`src/rtl/mul_issuer_if.sv`:
```
// Core-side request/response bundle of the multiplier issuer.
//
// Handshake rule for both channels: a transfer happens on the rising clock
// edge where valid and ready are both 1. Once valid is raised, valid and its
// payload stay unchanged until that transfer. Ready may change freely and
// does not depend on valid.
interface mul_issuer_if #(
    parameter int TAG_W = 4
);
    logic             req_valid;
    logic             req_ready;
    logic             req_signed;
    logic [31:0]      req_x;
    logic [31:0]      req_y;
    logic [TAG_W-1:0] req_tag;

    logic             rsp_valid;
    logic             rsp_ready;
    logic [63:0]      rsp_result;
    logic [TAG_W-1:0] rsp_tag;
    logic             rsp_error;

    // Core side: issues requests, consumes responses
    modport master (
        output req_valid, req_signed, req_x, req_y, req_tag, rsp_ready,
        input  req_ready, rsp_valid, rsp_result, rsp_tag, rsp_error
    );

    // Issuer side: accepts requests, produces responses
    modport slave (
        input  req_valid, req_signed, req_x, req_y, req_tag, rsp_ready,
        output req_ready, rsp_valid, rsp_result, rsp_tag, rsp_error
    );
endinterface

```
`src/rtl/mul_issuer.sv`:
```
// Initiator for the iterative multiplier. Requests are queued in a small
// FIFO; the head entry is run on the multiplier until complete (or a timeout),
// then answered on the response channel and popped when that response is taken.
module mul_issuer #(
    parameter int DEPTH       = 4,
    parameter int TAG_W       = 4,
    parameter int TIMEOUT_CYC = 64
) (
    input  logic        mul_clk,
    input  logic        resetn,
    mul_issuer_if.slave core,
    output logic        run,
    output logic        mul_signed,
    output logic [31:0] x,
    output logic [31:0] y,
    input  logic [63:0] result,
    input  logic        complete,
    output logic [1:0]  dbg_state
);

    localparam int PTR_W = $clog2(DEPTH);
    localparam int CNT_W = $clog2(TIMEOUT_CYC);

    typedef enum logic [1:0] {
        S_IDLE = 2'd0,
        S_RUN  = 2'd1,
        S_RESP = 2'd2
    } state_t;

    typedef struct packed {
        logic             sgn;
        logic [31:0]      x;
        logic [31:0]      y;
        logic [TAG_W-1:0] tag;
    } entry_t;

    entry_t           mem_q [DEPTH];
    entry_t           mem_d [DEPTH];
    logic [PTR_W-1:0] wr_ptr_q, wr_ptr_d;
    logic [PTR_W-1:0] rd_ptr_q, rd_ptr_d;
    logic [PTR_W:0]   count_q, count_d;

    state_t           state_q, state_d;
    logic [CNT_W-1:0] tmo_cnt_q, tmo_cnt_d;
    logic             rsp_valid_q, rsp_valid_d;
    logic             rsp_error_q, rsp_error_d;
    logic [63:0]      rsp_result_q, rsp_result_d;
    logic [TAG_W-1:0] rsp_tag_q, rsp_tag_d;

    logic   fifo_empty;
    logic   fifo_full;
    logic   push;
    logic   pop;
    entry_t head;

    assign fifo_empty = (count_q == '0);
    assign fifo_full  = (count_q == (PTR_W + 1)'(DEPTH));
    assign push       = core.req_valid && core.req_ready;
    // The head leaves only once its response has been handed over
    assign pop        = (state_q == S_RESP) && core.rsp_ready;
    assign head       = fifo_empty ? '0 : mem_q[rd_ptr_q];

    assign core.req_ready  = resetn && !fifo_full;
    assign core.rsp_valid  = rsp_valid_q;
    assign core.rsp_error  = rsp_error_q;
    assign core.rsp_result = rsp_result_q;
    assign core.rsp_tag    = rsp_tag_q;

    // Operands come straight from the head, which cannot move while running
    assign run        = (state_q == S_RUN);
    assign mul_signed = head.sgn;
    assign x          = head.x;
    assign y          = head.y;
    assign dbg_state  = state_q;

    // FIFO next state: write at tail on push, advance head on pop
    always_comb begin
        mem_d    = mem_q;
        wr_ptr_d = wr_ptr_q;
        rd_ptr_d = rd_ptr_q;
        count_d  = count_q;
        if (push) begin
            mem_d[wr_ptr_q] = '{sgn: core.req_signed, x: core.req_x,
                                y: core.req_y, tag: core.req_tag};
            wr_ptr_d = wr_ptr_q + PTR_W'(1);
        end
        if (pop) begin
            rd_ptr_d = rd_ptr_q + PTR_W'(1);
        end
        case ({push, pop})
            2'b10:   count_d = count_q + (PTR_W + 1)'(1);
            2'b01:   count_d = count_q - (PTR_W + 1)'(1);
            default: count_d = count_q;
        endcase
    end

    // Issue FSM next state: start on non-empty, finish on complete or timeout
    always_comb begin
        state_d      = state_q;
        tmo_cnt_d    = tmo_cnt_q;
        rsp_valid_d  = rsp_valid_q;
        rsp_error_d  = rsp_error_q;
        rsp_result_d = rsp_result_q;
        rsp_tag_d    = rsp_tag_q;
        case (state_q)
            S_IDLE: begin
                if (!fifo_empty) begin
                    state_d   = S_RUN;
                    tmo_cnt_d = '0;
                end
            end
            S_RUN: begin
                // complete takes priority over a simultaneous timeout
                if (complete) begin
                    state_d      = S_RESP;
                    rsp_valid_d  = 1'b1;
                    rsp_error_d  = 1'b0;
                    rsp_result_d = result;
                    rsp_tag_d    = head.tag;
                end else if (tmo_cnt_q == CNT_W'(TIMEOUT_CYC - 1)) begin
                    state_d      = S_RESP;
                    rsp_valid_d  = 1'b1;
                    rsp_error_d  = 1'b1;
                    rsp_result_d = '0;
                    rsp_tag_d    = head.tag;
                end else begin
                    tmo_cnt_d = tmo_cnt_q + CNT_W'(1);
                end
            end
            S_RESP: begin
                if (core.rsp_ready) begin
                    state_d     = S_IDLE;
                    rsp_valid_d = 1'b0;
                end
            end
            default: begin
                state_d = S_IDLE;
            end
        endcase
    end

    // Control and response registers with synchronous active-low reset
    always_ff @(posedge mul_clk) begin
        if (!resetn) begin
            wr_ptr_q     <= '0;
            rd_ptr_q     <= '0;
            count_q      <= '0;
            state_q      <= S_IDLE;
            tmo_cnt_q    <= '0;
            rsp_valid_q  <= 1'b0;
            rsp_error_q  <= 1'b0;
            rsp_result_q <= '0;
            rsp_tag_q    <= '0;
        end else begin
            wr_ptr_q     <= wr_ptr_d;
            rd_ptr_q     <= rd_ptr_d;
            count_q      <= count_d;
            state_q      <= state_d;
            tmo_cnt_q    <= tmo_cnt_d;
            rsp_valid_q  <= rsp_valid_d;
            rsp_error_q  <= rsp_error_d;
            rsp_result_q <= rsp_result_d;
            rsp_tag_q    <= rsp_tag_d;
        end
    end

    // FIFO storage; contents are don't-care while the count says empty
    always_ff @(posedge mul_clk) begin
        mem_q <= mem_d;
    end

endmodule

```
`src/flat_wrapper.sv`:
```
// flat-port wrapper written by rule: the top's interface ports become plain ports
module mul_issuer_flat 
#(
    parameter int DEPTH       = 4,
    parameter int TAG_W       = 4,
    parameter int TIMEOUT_CYC = 64
)
  (mul_clk, resetn, run, mul_signed, x, y, result, complete, dbg_state, core_req_valid, core_req_signed, core_req_x, core_req_y, core_req_tag, core_rsp_ready, core_req_ready, core_rsp_valid, core_rsp_result, core_rsp_tag, core_rsp_error);
  mul_issuer_if #(.TAG_W(TAG_W)) core_i ();
  input  logic mul_clk;
  input  logic resetn;
  output logic run;
  output logic mul_signed;
  output logic [31:0] x;
  output logic [31:0] y;
  input  logic [63:0] result;
  input  logic complete;
  output logic [1:0] dbg_state;
  input wire logic [$bits(core_i.req_valid)-1:0] core_req_valid;
  input wire logic [$bits(core_i.req_signed)-1:0] core_req_signed;
  input wire logic [$bits(core_i.req_x)-1:0] core_req_x;
  input wire logic [$bits(core_i.req_y)-1:0] core_req_y;
  input wire logic [$bits(core_i.req_tag)-1:0] core_req_tag;
  input wire logic [$bits(core_i.rsp_ready)-1:0] core_rsp_ready;
  output wire logic [$bits(core_i.req_ready)-1:0] core_req_ready;
  output wire logic [$bits(core_i.rsp_valid)-1:0] core_rsp_valid;
  output wire logic [$bits(core_i.rsp_result)-1:0] core_rsp_result;
  output wire logic [$bits(core_i.rsp_tag)-1:0] core_rsp_tag;
  output wire logic [$bits(core_i.rsp_error)-1:0] core_rsp_error;
  assign core_i.req_valid = core_req_valid;
  assign core_i.req_signed = core_req_signed;
  assign core_i.req_x = core_req_x;
  assign core_i.req_y = core_req_y;
  assign core_i.req_tag = core_req_tag;
  assign core_i.rsp_ready = core_rsp_ready;
  assign core_req_ready = core_i.req_ready;
  assign core_rsp_valid = core_i.rsp_valid;
  assign core_rsp_result = core_i.rsp_result;
  assign core_rsp_tag = core_i.rsp_tag;
  assign core_rsp_error = core_i.rsp_error;
  mul_issuer #(.DEPTH(DEPTH), .TAG_W(TAG_W), .TIMEOUT_CYC(TIMEOUT_CYC)) u_core (.mul_clk(mul_clk), .resetn(resetn), .core(core_i), .run(run), .mul_signed(mul_signed), .x(x), .y(y), .result(result), .complete(complete), .dbg_state(dbg_state));
endmodule
```
`config.mk`:
```
export PLATFORM = ihp-sg13g2
export DESIGN_NAME = mul_issuer_flat
export DESIGN_NICKNAME = d
export VERILOG_FILES = /design/src/rtl/mul_issuer_if.sv /design/src/rtl/mul_issuer.sv /design/src/flat_wrapper.sv
export SDC_FILE = /design/constraint.sdc
export NUM_CORES = 1
export LEC_CHECK = 0
export BUFFER_PORTS_ARGS = -buffer_cell sg13g2_buf_4
export CELL_PAD_IN_SITES_DETAIL_PLACEMENT = 1
export CELL_PAD_IN_SITES_GLOBAL_PLACEMENT = 1
export CORE_MARGIN = 20
export CORE_UTILIZATION = 52
export DETAILED_ROUTE_END_ITERATION = 10
export PLACE_DENSITY_LB_ADDON = 0.2
export REMOVE_ABC_BUFFERS = 1
export SYNTH_ARGS = -nofsm -noshare
export SYNTH_HDL_FRONTEND = slang
export SYNTH_SLANG_ARGS = --single-unit
```
`constraint.sdc`:
```
create_clock -name mul_clk -period 3.2 [get_ports mul_clk]
set_input_delay 0.32 -clock mul_clk [delete_from_list [all_inputs] [get_ports mul_clk]]
set_output_delay 0.32 -clock mul_clk [all_outputs]
set_load 0.05 [all_outputs]
```
-- Word-level counts from Yosys, hierarchy flattened
Cells that the tools add are included.
- bits in registers: 361
- input bits: 138
- output and inout port bits: 139
- logic and storage cells: 87
- $add $sub $neg: 5
- $lt $le $gt $ge: 3
- equality and inequality tests: 11
- mux-type cells: 26
- bitwise operators: 2
- reduce and logical (&&, ||, !) cells: 15
- operators with widths (kind ; number):
    276-bit bitwise mux ; 1
    69-bit 2-to-1 mux ; 4
    69-bit binary-select mux with 2-bit select ; 1
    69-bit demux with 2-bit select ; 1
    64-bit 2-to-1 mux ; 2
    6-bit 2-to-1 mux ; 3
    6-bit one-hot mux with 2 select lines ; 1
    2-bit 2-to-1 mux ; 4
    4-bit 2-to-1 mux ; 2
    2-bit inequality test, second input constant ; 4
    2-bit nonzero test ; 4
    6-bit by 1-bit adder with 6-bit output, second input constant ; 1
    6-bit equality test, second input constant ; 1
    3-bit greater-or-equal comparator, second input constant ; 2
    2-bit inverter with 3-bit output ; 2
    2-bit one-hot mux with 3 select lines ; 1
    3-bit one-hot mux with 2 select lines ; 1
    3-bit AND reduction ; 2
    2-bit by 1-bit adder with 2-bit output, second input constant ; 2
    2-bit by 1-bit equality test with 1-bit output, second input constant ; 2
    2-bit equality test, second input constant ; 2
    1-bit logical AND ; 4
    1-bit 2-to-1 mux ; 4
    4-bit AND reduction ; 1
    other kinds (10) ; 10

-- Depth between registers and ports, before layout
Gate-level depths: netlist (run 1).
- word-level depth: 7
- gate-level depth with buffers: 8
- depth with buffers taken out: 4

-- Worst setup path after synthesis (run 1)
Ideal clock, no wire load.
- path kind: register -> output
- start point: register u_core.rd_ptr_q[0]
- end point: output mul_signed
- arrival: 1003 ps
- data required time: 2880 ps
- path slack: 1877 ps
- stages on the path, launching flop included: 5
- buffers on the path: 2
- cell sequence: dfrbpq_1 buf_2 buf_2 mux4_1 nor2b_1
- word-level cells in the longest chain between the ends: 5
- RTL lines (what ; line ; RTL):
    from (decl) ; mul_issuer.sv:40 ; logic [PTR_W-1:0] rd_ptr_q, rd_ptr_d;
    from (signal assigned) ; mul_issuer.sv:156 ; rd_ptr_q <= rd_ptr_d;
    2-bit inverter with 3-bit output (implied by the code) ; mul_issuer.sv:61 ; assign head = fifo_empty ? '0 : mem_q[rd_ptr_q];
    69-bit binary-select mux with 2-bit select ; mul_issuer.sv:61 ;
    69-bit 2-to-1 mux (implied by the code) (2 in a row) ; mul_issuer.sv:61 ;
    69-bit 2-to-1 mux ; mul_issuer.sv:61 ;
    to (decl) ; flat_wrapper.sv:13 ; output logic mul_signed;
No other way between the ends. The select of a mux whose other input is x is not followed.

-- Worst setup path in the final report (run 1)
- start point: register u_core.rd_ptr_q[0]
- end point: output y[6]
- word-level cells in the longest chain between the ends: 5
- RTL lines (what ; line ; RTL):
    2-bit inverter with 3-bit output (implied by the code) ; mul_issuer.sv:61 ;
    69-bit binary-select mux with 2-bit select ; mul_issuer.sv:61 ;
    69-bit 2-to-1 mux (implied by the code) (2 in a row) ; mul_issuer.sv:61 ;
    69-bit 2-to-1 mux ; mul_issuer.sv:61 ;
    to (decl) ; flat_wrapper.sv:15 ; output logic [31:0] y;
No other way between the ends. The select of a mux whose other input is x is not followed.

==> metrics.txt, run 1 <==
Detail Route Antenna Nets 0; Die Area 79830 sq um; vias in the first global route 11990; Final Hold Vio Count 0; io pins 277; DP HPWL 47.42 mm; FMAX 0.4606 GHz; Least-Margin Pin Slew 0.4877 ns; number of vias per cell 5.614; clock tree buffer depth 3; commonest cells after routing, fill and taps aside dfrbpq_1 (361), tiehi (361), mux2_1 (277), buf_4 (277), buf_1 (122); depth of the CTS H-tree 3; Iter 0 DRT Violations 469; max incr delay on CP 0.43 ns; Multi-input gate area 10890 sq um; hold_ws 0.1745 ns; total CTS buffers 55; routed wl Metal4 339 um; area of the core 57610 sq um; TritonCTS clock tree done; clock-pin slew on the worst setup and hold paths 0.03 ns; clk sinks 361; clock period minus worst slack 2.171 ns; mapped cell area 30590 sq um; status finished, final reports clean; RSZ-0062 raised after global routing false; # resized after CTS 0; Final Slew Violations 0; Core Rows 63; sequential cell area 17690 sq um; final setup vio count 0; routed via count 10640; Max-slew headroom 80.55%; Wirelength per Cell 32.43 um; Ys Warns 1; die width 282.6 um; fin area 38610 sq um; Root Driver buf_8; CP dominant cell by count buf_1; n_diodes 0; Period Utilization, post-route 67.85%; Hold Crit Class input port to flop; Netlist cell types 36; Startpoint Class flop; placer congestion estimate 0.5663; syn avg cell area 24.75 sq um; post-synthesis cell count 1236; Yosys reg bits 361; Top FF cell, synth dfrbpq_1; detailed-route DRC error count 0; max-fanout violation count 0; Total Nets Final 2031; crit path kind flop to output pin; Total GRT Usage 9.927%; Remaining Overflow, GRT 0; first-pass GRT wire length 93.09 mm; wl on Metal2 34.56 mm; crit-path leading delay family buffers and inverters; Tapcell Cnt 0; CP Cell Sequence buf_1 -> buf_1 -> mux4_1 -> nor2b_1 -> buf_4; Final WS setup 1.029 ns; CP Capture Type output pin; Area growth syn-to-layout 26.21%; setup TNS 0 ns; Max IR drop VDD 5.293 mV; Metal3 routed WL 26.55 mm; worst endpoint required time 2.88 ns; Post-CTS Repair Setup Buffers 0; Pwr Density 329.8 nW/um^2; Buf/Inv on CP 3; pre-CTS WS 1.213 ns; Worst EP arrival 1.85 ns; clock latency on the worst-skew pair 0.32 ns; initial antenna violation count 0; sequential area share after synthesis 57.81%; Slowest cell on crit path buf_1; Filler Cell Count 3178; largest net degree at the start of global routing 9; drt pass-1 iters 4; crit path max fanout 8; # port buffers 276; Die Height 282.6 um; leakage power 1.314 uW; Cell Area, Placed 36170 sq um; final wirelength 61.46 mm; Max-Cap Viols 0; Initial Utilization 53.10%; CTS Hold Bufs 0; share of cells above drive strength 1 18.21%; Final Skew 0.008014 ns
[sequential cells by signal, summed over array words and instances (netlist names)]
name / count
u_core.dbg_state: 2
u_core.count_q: 3
u_core.core.rsp_error: 1
u_core.wr_ptr_q: 2
u_core.core.rsp_valid: 1
u_core.mem_q: 276
u_core.rd_ptr_q: 2
u_core.core.rsp_tag: 4
u_core.tmo_cnt_q: 6
u_core.core.rsp_result: 64
[report_power, final]
| group | total (uW) | switching [uW] | internal (uW) |
|---|---|---|---|
| sequential | 7380 | 277 | 7110 |
| clock | 3730 | 1310 | 2420 |
| combinational | 1620 | 757 | 867 |
[worst reg2reg max path, stage delays in order (launching register included)]
cell and delay [ns]:
dfrbpq_1 0.27, nor2_2 0.09, a21o_1 0.16, nor3_2 0.35, buf_1 0.33, buf_1 0.28, mux2_1 0.22
[cell usage after synthesis (4+ instances only)]
cell      instances  area (sq um)
dfrbpq_1        361         17680
nand4_1           7         76.20
buf_4            12         174.2
mux4_1           69          2629
nand2b_1          4         36.29
xnor2_1           4         58.06
nand2_1          72         522.5
o21ai_1          76         689.5
nor3_1            8         72.58
buf_16            5         226.8
nor2_1           11         79.83
inv_1             8         43.55
buf_1            94         682.2
buf_8            29         684.0
buf_2            22         199.6
nor2b_1          67         607.8
mux2_1          277          5026
a21oi_1          74         671.3
or2_1             5         45.36
[logic make-up (layout without fill, tap and decap cells)]
kind of cell    Yosys count  after routing  share of synthesized area, %
flops                   361            361                         57.81
compound gates          156            156                         4.691
xor+xnor                  5              5                        0.2372
simple gates            195            195                         5.516
other cells               1            361                       0.02372
buf+inv                 170            469                         6.571
mux                     348            348                         25.15
[per-stage QoR]
step / util, % / total power [uW] / instances
floorplan: - / 8475 / 1434
global placement: 62.79 / 8972 / 1836
detailed placement: 62.79 / 9045 / 1836
CTS: 67.02 / 12780 / 1895
global route: 67.02 / 13090 / 1895
finish: 67.02 / 12730 / 1895
[final timing paths]
kind	slack, ns	cells after the start	startpoint	endpoint
setup / recovery	1.03	5	u_core.rd_ptr_q[0]$_SDFFE_PN0P_	y[6]
hold / removal	0.17	3	result[28]	u_core.core.rsp_result[28]$_SDFFE_PN0P_
hold reg to reg	0.31	2	u_core.core.rsp_result[20]$_SDFFE_PN0P_	u_core.core.rsp_result[20]$_SDFFE_PN0P_
setup reg to reg	1.39	6	u_core.count_q[1]$_SDFFE_PN0P_	u_core.mem_q[222]$_DFFE_PP_
[final cells by class]
| cell class | count | area share [%] |
|---|---|---|
| clock buffers | 58 | 6.306 |
| inverters | 8 | 0.1128 |
| repair buffers | 402 | 12.78 |
| tie cells | 361 | 6.785 |
| multi-input cells | 704 | 28.20 |
| clock inverters | 1 | 0.01410 |
| flip-flops and latches | 361 | 45.80 |
[per-layer routing]
metal | global-route usage (%) | part of all wire (%)
Metal5 | 0 | 0
Metal3 | 15.45 | 43
Metal2 | 25.29 | 56
Metal4 | 0 | 0.55
(Power assumes the default switching activity.)
==> run 2: changes to the inputs <==
- CORE_UTILIZATION: 52 -> 48
- clock period: 3.2 -> 2.2 ns (I/O delays scaled with it)
==> run 2 against run 1 <==
Against the previous run:
- clock skew increased by 0.0015 ns
- combinational power increased by 46%
- final cell count increased by 0.42%
- clock power increased by 45%
- core utilization decreased by 5.4 points
- count of clock-buffer cells in the layout unchanged
- global-route usage decreased by 0.81 points
- total power increased by 45%
- hold slack got worse by 0.10 ns
- via count decreased by 1.4%
- non-clock buffer count increased by 8
==> metrics.txt, run 2 (same netlist as run 1, synthesis figures left out) <==
clock tree buffer depth 3 (unchanged); first-pass GRT wire length 91.14 mm (-2.1%); drt pass-1 iters 4 (unchanged); n_diodes 0 (unchanged); Post-CTS Repair Setup Buffers 0 (unchanged); max-fanout violation count 0 (unchanged); final setup vio count 0 (unchanged); CP Cell Sequence buf_8 -> buf_1 -> mux4_1 -> nor2b_1 -> buf_4; Reg power frac 58.0% (about the same); Iter 0 DRT Violations 389 (-17%); CP Capture Type output pin; Root Driver buf_8; depth of the CTS H-tree 3 (unchanged); Total GRT Usage 9.115% (-0.81 points); Least-Margin Pin Slew 0.4983 ns (+0.01053 ns); crit-path leading delay family buffers and inverters; placer congestion estimate 0.5392 (-4.8%); crit path max fanout 8 (unchanged); total CTS buffers 55 (unchanged); worst endpoint required time 1.98 ns (-0.90 ns); Detail Route Antenna Nets 0 (unchanged); Clk pwr share 29.3% (about the same); Hold Crit Class input port to flop; Max IR drop VDD 8.827 mV (+67%); sequential cell area 17690 sq um (unchanged); TritonCTS clock tree done; max incr delay on CP 0.34 ns (-0.09 ns); Buf/Inv on CP 3 (unchanged); Reg with most FFs u_core.mem_q; Worst EP arrival 1.61 ns (-0.24 ns); clock-pin slew on the worst setup and hold paths 0.03 ns (about the same); clk sinks 361 (unchanged); pre-CTS WS 0.5520 ns (-0.6606 ns); Wirelength per Cell 31.65 um (-2.4%); Psw 3375 uW (+44%); max reg flops 276 (unchanged); Period Utilization, post-route 83.22%; number of vias per cell 5.513 (-1.8%); Final Hold Vio Count 0 (unchanged); Multi-input gate area 10890 sq um (unchanged); die width 292.5 um (+3.5%); Total Nets Final 2039 (+0.39%); share of cells above drive strength 1 19.50% (+1.3 points); setup TNS 0 ns (unchanged); largest net degree at the start of global routing 9 (unchanged); area of the core 62870 sq um (+9.1%); Die Area 85530 sq um (+7.1%); Final Slew Violations 0 (unchanged); # resized after CTS 0 (unchanged); RSZ-0062 raised after global routing false; routed via count 10490 (-1.4%); Hold Path End u_core.core.rsp_result[13]$_SDFFE_PN0P_; initial antenna violation count 0 (unchanged); FMAX 0.5462 GHz; Max-Cap Viols 0 (unchanged); Area growth syn-to-layout 26.73%; Core Rows 66 (+4.8%); Slowest cell on crit path mux4_1; # port buffers 276 (unchanged); Initial Utilization 48.66% (-4.4 points); Die Height 292.5 um (+3.5%); final wirelength 60.23 mm (-2.0%); Critical Path Source u_core.rd_ptr_q[0]$_SDFFE_PN0P_; Hold Crit Start result[13]; DP HPWL 47.62 mm (+0.43%); Logic pwr share 12.7% (about the same); io pins 277 (unchanged); Startpoint Class flop; clock latency on the worst-skew pair 0.32 ns (about the same); crit path kind flop to output pin; Tapcell Cnt 0 (unchanged); detailed-route DRC error count 0 (unchanged); commonest cells after routing, fill and taps aside dfrbpq_1 (361), tiehi (361), buf_4 (284), mux2_1 (277), buf_1 (104); Net Sw Frac 18.24% (-0.13 points); Remaining Overflow, GRT 0 (unchanged); leakage power 1.653 uW (+26%); Internal 15130 uW (+46%); status finished, final reports clean; Pwr Density 477.3 nW/um^2 (+45%); vias in the first global route 12030 (+0.33%); hold depth 3 (unchanged); CTS Hold Bufs 0 (unchanged); Max-slew headroom 80.13% (-0.42 points); Filler Cell Count 3496 (+10%); clock period minus worst slack 1.831 ns; FF-to-FF End u_core.mem_q[135]$_DFFE_PP_; Final Skew 0.009523 ns (+0.001509 ns); Final WS setup 0.3692 ns (-0.6597 ns); FF-to-FF Start u_core.count_q[1]$_SDFFE_PN0P_; R2R setup slack 0.58 ns (-0.81 ns); overall power 18500 uW (+45%); R2R depth 6 (unchanged)
==> run 2: layer usage <==
| metal | GRT usage, % | share of wire (%) | wire, um | vias to the layer above |
|---|---|---|---|---|
| Metal4 | 0 | 0.40 | 240 | 0 |
| Metal5 | 0 | 0 | 0 | - |
| Metal3 | 14.84 | 46 | 27430 | 44 |
| Metal2 | 22.38 | 54 | 32550 | 4758 |
| Metal1 | - | - | - | 5690 |
==> run 2: worst max-delay path by stage <==
stage / to / depth (start not counted)
finish: y[9] / 5
global route: y[2] / 7
CTS: y[9] / 5
detailed placement: u_core.mem_q[101]$_DFFE_PP_ / 7
global placement: u_core.mem_q[84]$_DFFE_PP_ / 7
floorplan: u_core.core.rsp_result[0]$_SDFFE_PN0P_ / 4
==> run 2: metrics by stage <==
stage	instance area (sq um)	std cells	hold WS, ns	util (%)
2_1_floorplan	31240	1434	0.2729	-
3_3_place_gp	36330	1844	0.2899	57.79
3_5_place_dp	36330	1844	0.3004	57.79
4_1_cts	38770	1903	0.02756	61.67
5_1_grt	38770	1903	0.02721	61.67
6_report	38770	1903	0.07257	61.67
==> run 2: cell type report <==
class	instances	area share, %
timing repair buffer	410	13.13
clock inverter	1	0.01404
sequential	361	45.62
clock buffer	58	6.280
inverter	8	0.1123
multi-input combinational	704	28.09
tie	361	6.758
==> run 2: worst register-to-register path, stage by stage, from the launching register on <==
cell and delay [ns]:
dfrbpq_1 0.26, nor2_2 0.09, a21oi_2 0.13, nand3_1 0.45, buf_4 0.23, buf_2 0.16, mux2_1 0.17
==> run 2: power by group through the flow <==
stage          Sequential, uW  Combinational (uW)  Clock [uW]
6_report                10700                2360        5420
5_1_grt                 10800                2540        5700
4_1_cts                 10700                2380        5480
3_5_place_dp            10800                2350           0
3_3_place_gp            10800                2310           0
2_1_floorplan           10800                1560           0
==> run 3: changes to the inputs <==
- CORE_UTILIZATION: 48 -> 44
- clock period: 2.2 -> 1.5 ns (I/O delays scaled with it)
==> run 3 against run 2 <==
Against the previous run:
- via count grew 8.7%
- final cell count grew 8.4%
- sequential share of layout area shrank 3.1 points
==> metrics.txt, run 3 (same netlist as run 1, synthesis figures left out) <==
commonest non-fill, non-tap cell in the layout tiehi; Worst EP arrival 1.28 ns (-0.33 ns); hold_ws 0.03837 ns (-0.03420 ns); Iter 0 DRT Violations 438 (+13%); Hold Crit Class input port to flop; depth of the CTS H-tree 3 (unchanged); initial antenna violation count 0 (unchanged); drt pass-1 iters 4 (unchanged); RSZ-0062 raised after global routing true; final setup vio count 0 (unchanged); clk sinks 361 (unchanged); io pins 277 (unchanged); first-pass GRT wire length 99.81 mm (+9.5%); worst endpoint required time 1.35 ns (-0.63 ns); Max IR drop VDD 7.115 mV (-19%); Cell Area, Placed 36690 sq um (+0.99%); DP HPWL 48.27 mm (+1.4%); status finished, final reports clean; share of cells above drive strength 1 20.22% (+0.73 points); Tapcell Cnt 0 (unchanged); CP Cell Sequence buf_8 -> buf_4 -> mux4_1 -> nor2b_1 -> buf_4; # port buffers 276 (unchanged); leakage power 1.880 uW (+14%); CP Capture Type output pin; Die Area 92220 sq um (+7.8%); FMAX 0.6994 GHz; clock tree buffer depth 3 (unchanged); crit-path leading delay family buffers and inverters; Max-Cap Viols 0 (unchanged); placer congestion estimate 0.5691 (+5.5%); crit path kind flop to output pin; Pwr Density 662.5 nW/um^2 (+39%); Least-Margin Pin Slew 0.2867 ns (-0.2115 ns); Initial Utilization 44.51% (-4.2 points); clock latency on the worst-skew pair 0.33 ns (about the same); routed via count 11400 (+8.7%); max incr delay on CP 0.27 ns (-0.07 ns); Filler Cell Count 3864 (+11%); Final Slew Violations 0 (unchanged); max reg flops 276 (unchanged); Die Height 303.7 um (+3.8%); total CTS buffers 55 (unchanged); die width 303.7 um (+3.8%); Reg with most FFs u_core.mem_q; Buf/Inv on CP 3 (unchanged); Total GRT Usage 9.260% (+0.14 points); Detail Route Antenna Nets 0 (unchanged); Core Rows 69 (+4.5%); Max-slew headroom 88.56% (+8.4 points); crit path max fanout 8 (unchanged); largest net degree at the start of global routing 9 (unchanged); Slowest cell on crit path mux4_1; CP dominant cell by count buf_4; area of the core 68730 sq um (+9.3%); max-fanout violation count 0 (unchanged); commonest cells after routing, fill and taps aside tiehi (361), dfrbpq_1 (358), buf_4 (279), mux2_1 (277), dlygate4sd3_1 (133); Startpoint Class flop; Final Hold Vio Count 0 (unchanged); final wirelength 66.63 mm (+11%); fin area 41650 sq um (+7.4%); Root Driver buf_8; Remaining Overflow, GRT 0 (unchanged); Period Utilization, post-route 95.33%; vias in the first global route 12870 (+7.0%); Total Nets Final 2198 (+7.8%); clock period minus worst slack 1.430 ns; TritonCTS clock tree done; Final Skew 0.006655 ns (-0.002868 ns); clock-pin slew on the worst setup and hold paths 0.03 ns (about the same); detailed-route DRC error count 0 (unchanged); number of vias per cell 5.529 (+0.28%); Area growth syn-to-layout 36.15%; n_diodes 0 (unchanged); Wirelength per Cell 32.31 um (+2.1%)
## run 3: layout make-up
class | count | area [sq um] | share of cell area [%]
tie | 361 | 2620 | 6.290
clock inverter | 1 | 5.443 | 0.01307
sequential | 361 | 17690 | 42.47
timing repair buffer | 569 | 7925 | 19.03
clock buffer | 58 | 2435 | 5.846
multi-input combinational | 704 | 10930 | 26.25
inverter | 8 | 43.55 | 0.1045
## run 3: what timing repair did
action | in CTS | in global routing
setup endpoints to repair | 54 | 61
setup buffers | 1 | 2
gates resized for setup | 14 | 40
endpoints found under the hold margin | 270 | 16
pin swaps | 1 | 0
hold buffers | 128 | 5
## run 3: worst paths after layout
path | startpoint | endpoint | slack, ns | cells after the start
hold / removal | core_req_tag[0] | u_core.mem_q[207]$_DFFE_PP_ | 0.04 | 2
setup reg to reg | u_core.tmo_cnt_q[2]$_SDFFE_PN0P_ | u_core.core.rsp_result[40]$_SDFFE_PN0P_ | 0.16 | 6
hold reg to reg | u_core.core.rsp_tag[3]$_SDFFE_PN0P_ | u_core.core.rsp_tag[3]$_SDFFE_PN0P_ | 0.30 | 2
setup / recovery | u_core.rd_ptr_q[0]$_SDFFE_PN0P_ | y[26] | 0.07 | 5
## run 3: metal layers
| metal | GRT usage, % | vias to the layer above | wire length (um) |
|---|---|---|---|
| Metal2 | 22.86 | 5291 | 36170 |
| Metal3 | 14.88 | 110 | 29570 |
| Metal5 | 0 | - | 0 |
| Metal4 | 0.1196 | 0 | 898 |
| Metal1 | - | 6000 | - |
## run 3: worst register-to-register path, stage by stage, from the launching register on
cell and delay (ns):
dfrbpq_1 0.26, and4_1 0.21, a21oi_1 0.09, buf_2 0.15, buf_1 0.17, o21ai_1 0.18
a21oi_1 0.14
## run 3: stage by stage
step | util (%) | std cells | TNS (ns) | worst slack, ns | power (uW)
2_1_floorplan | - | 1434 | -678.09 | -2.233 | 18080
3_5_place_dp | 53.38 | 1867 | 0 | 0.09529 | 19350
3_3_place_gp | 53.38 | 1867 | 0 | 0.1817 | 19250
6_report | 60.60 | 2062 | 0 | 0.07011 | 27590
5_1_grt | 60.60 | 2062 | -0.1970 | -0.04225 | 28430
4_1_cts | 60.08 | 2055 | -0.01299 | -0.01299 | 27590
## run 3: report_power, final
part           switching [uW]  internal, uW
Sequential                576         15200
Clock                    2830          5160
Combinational            1690          2170
Total                    5090         22500
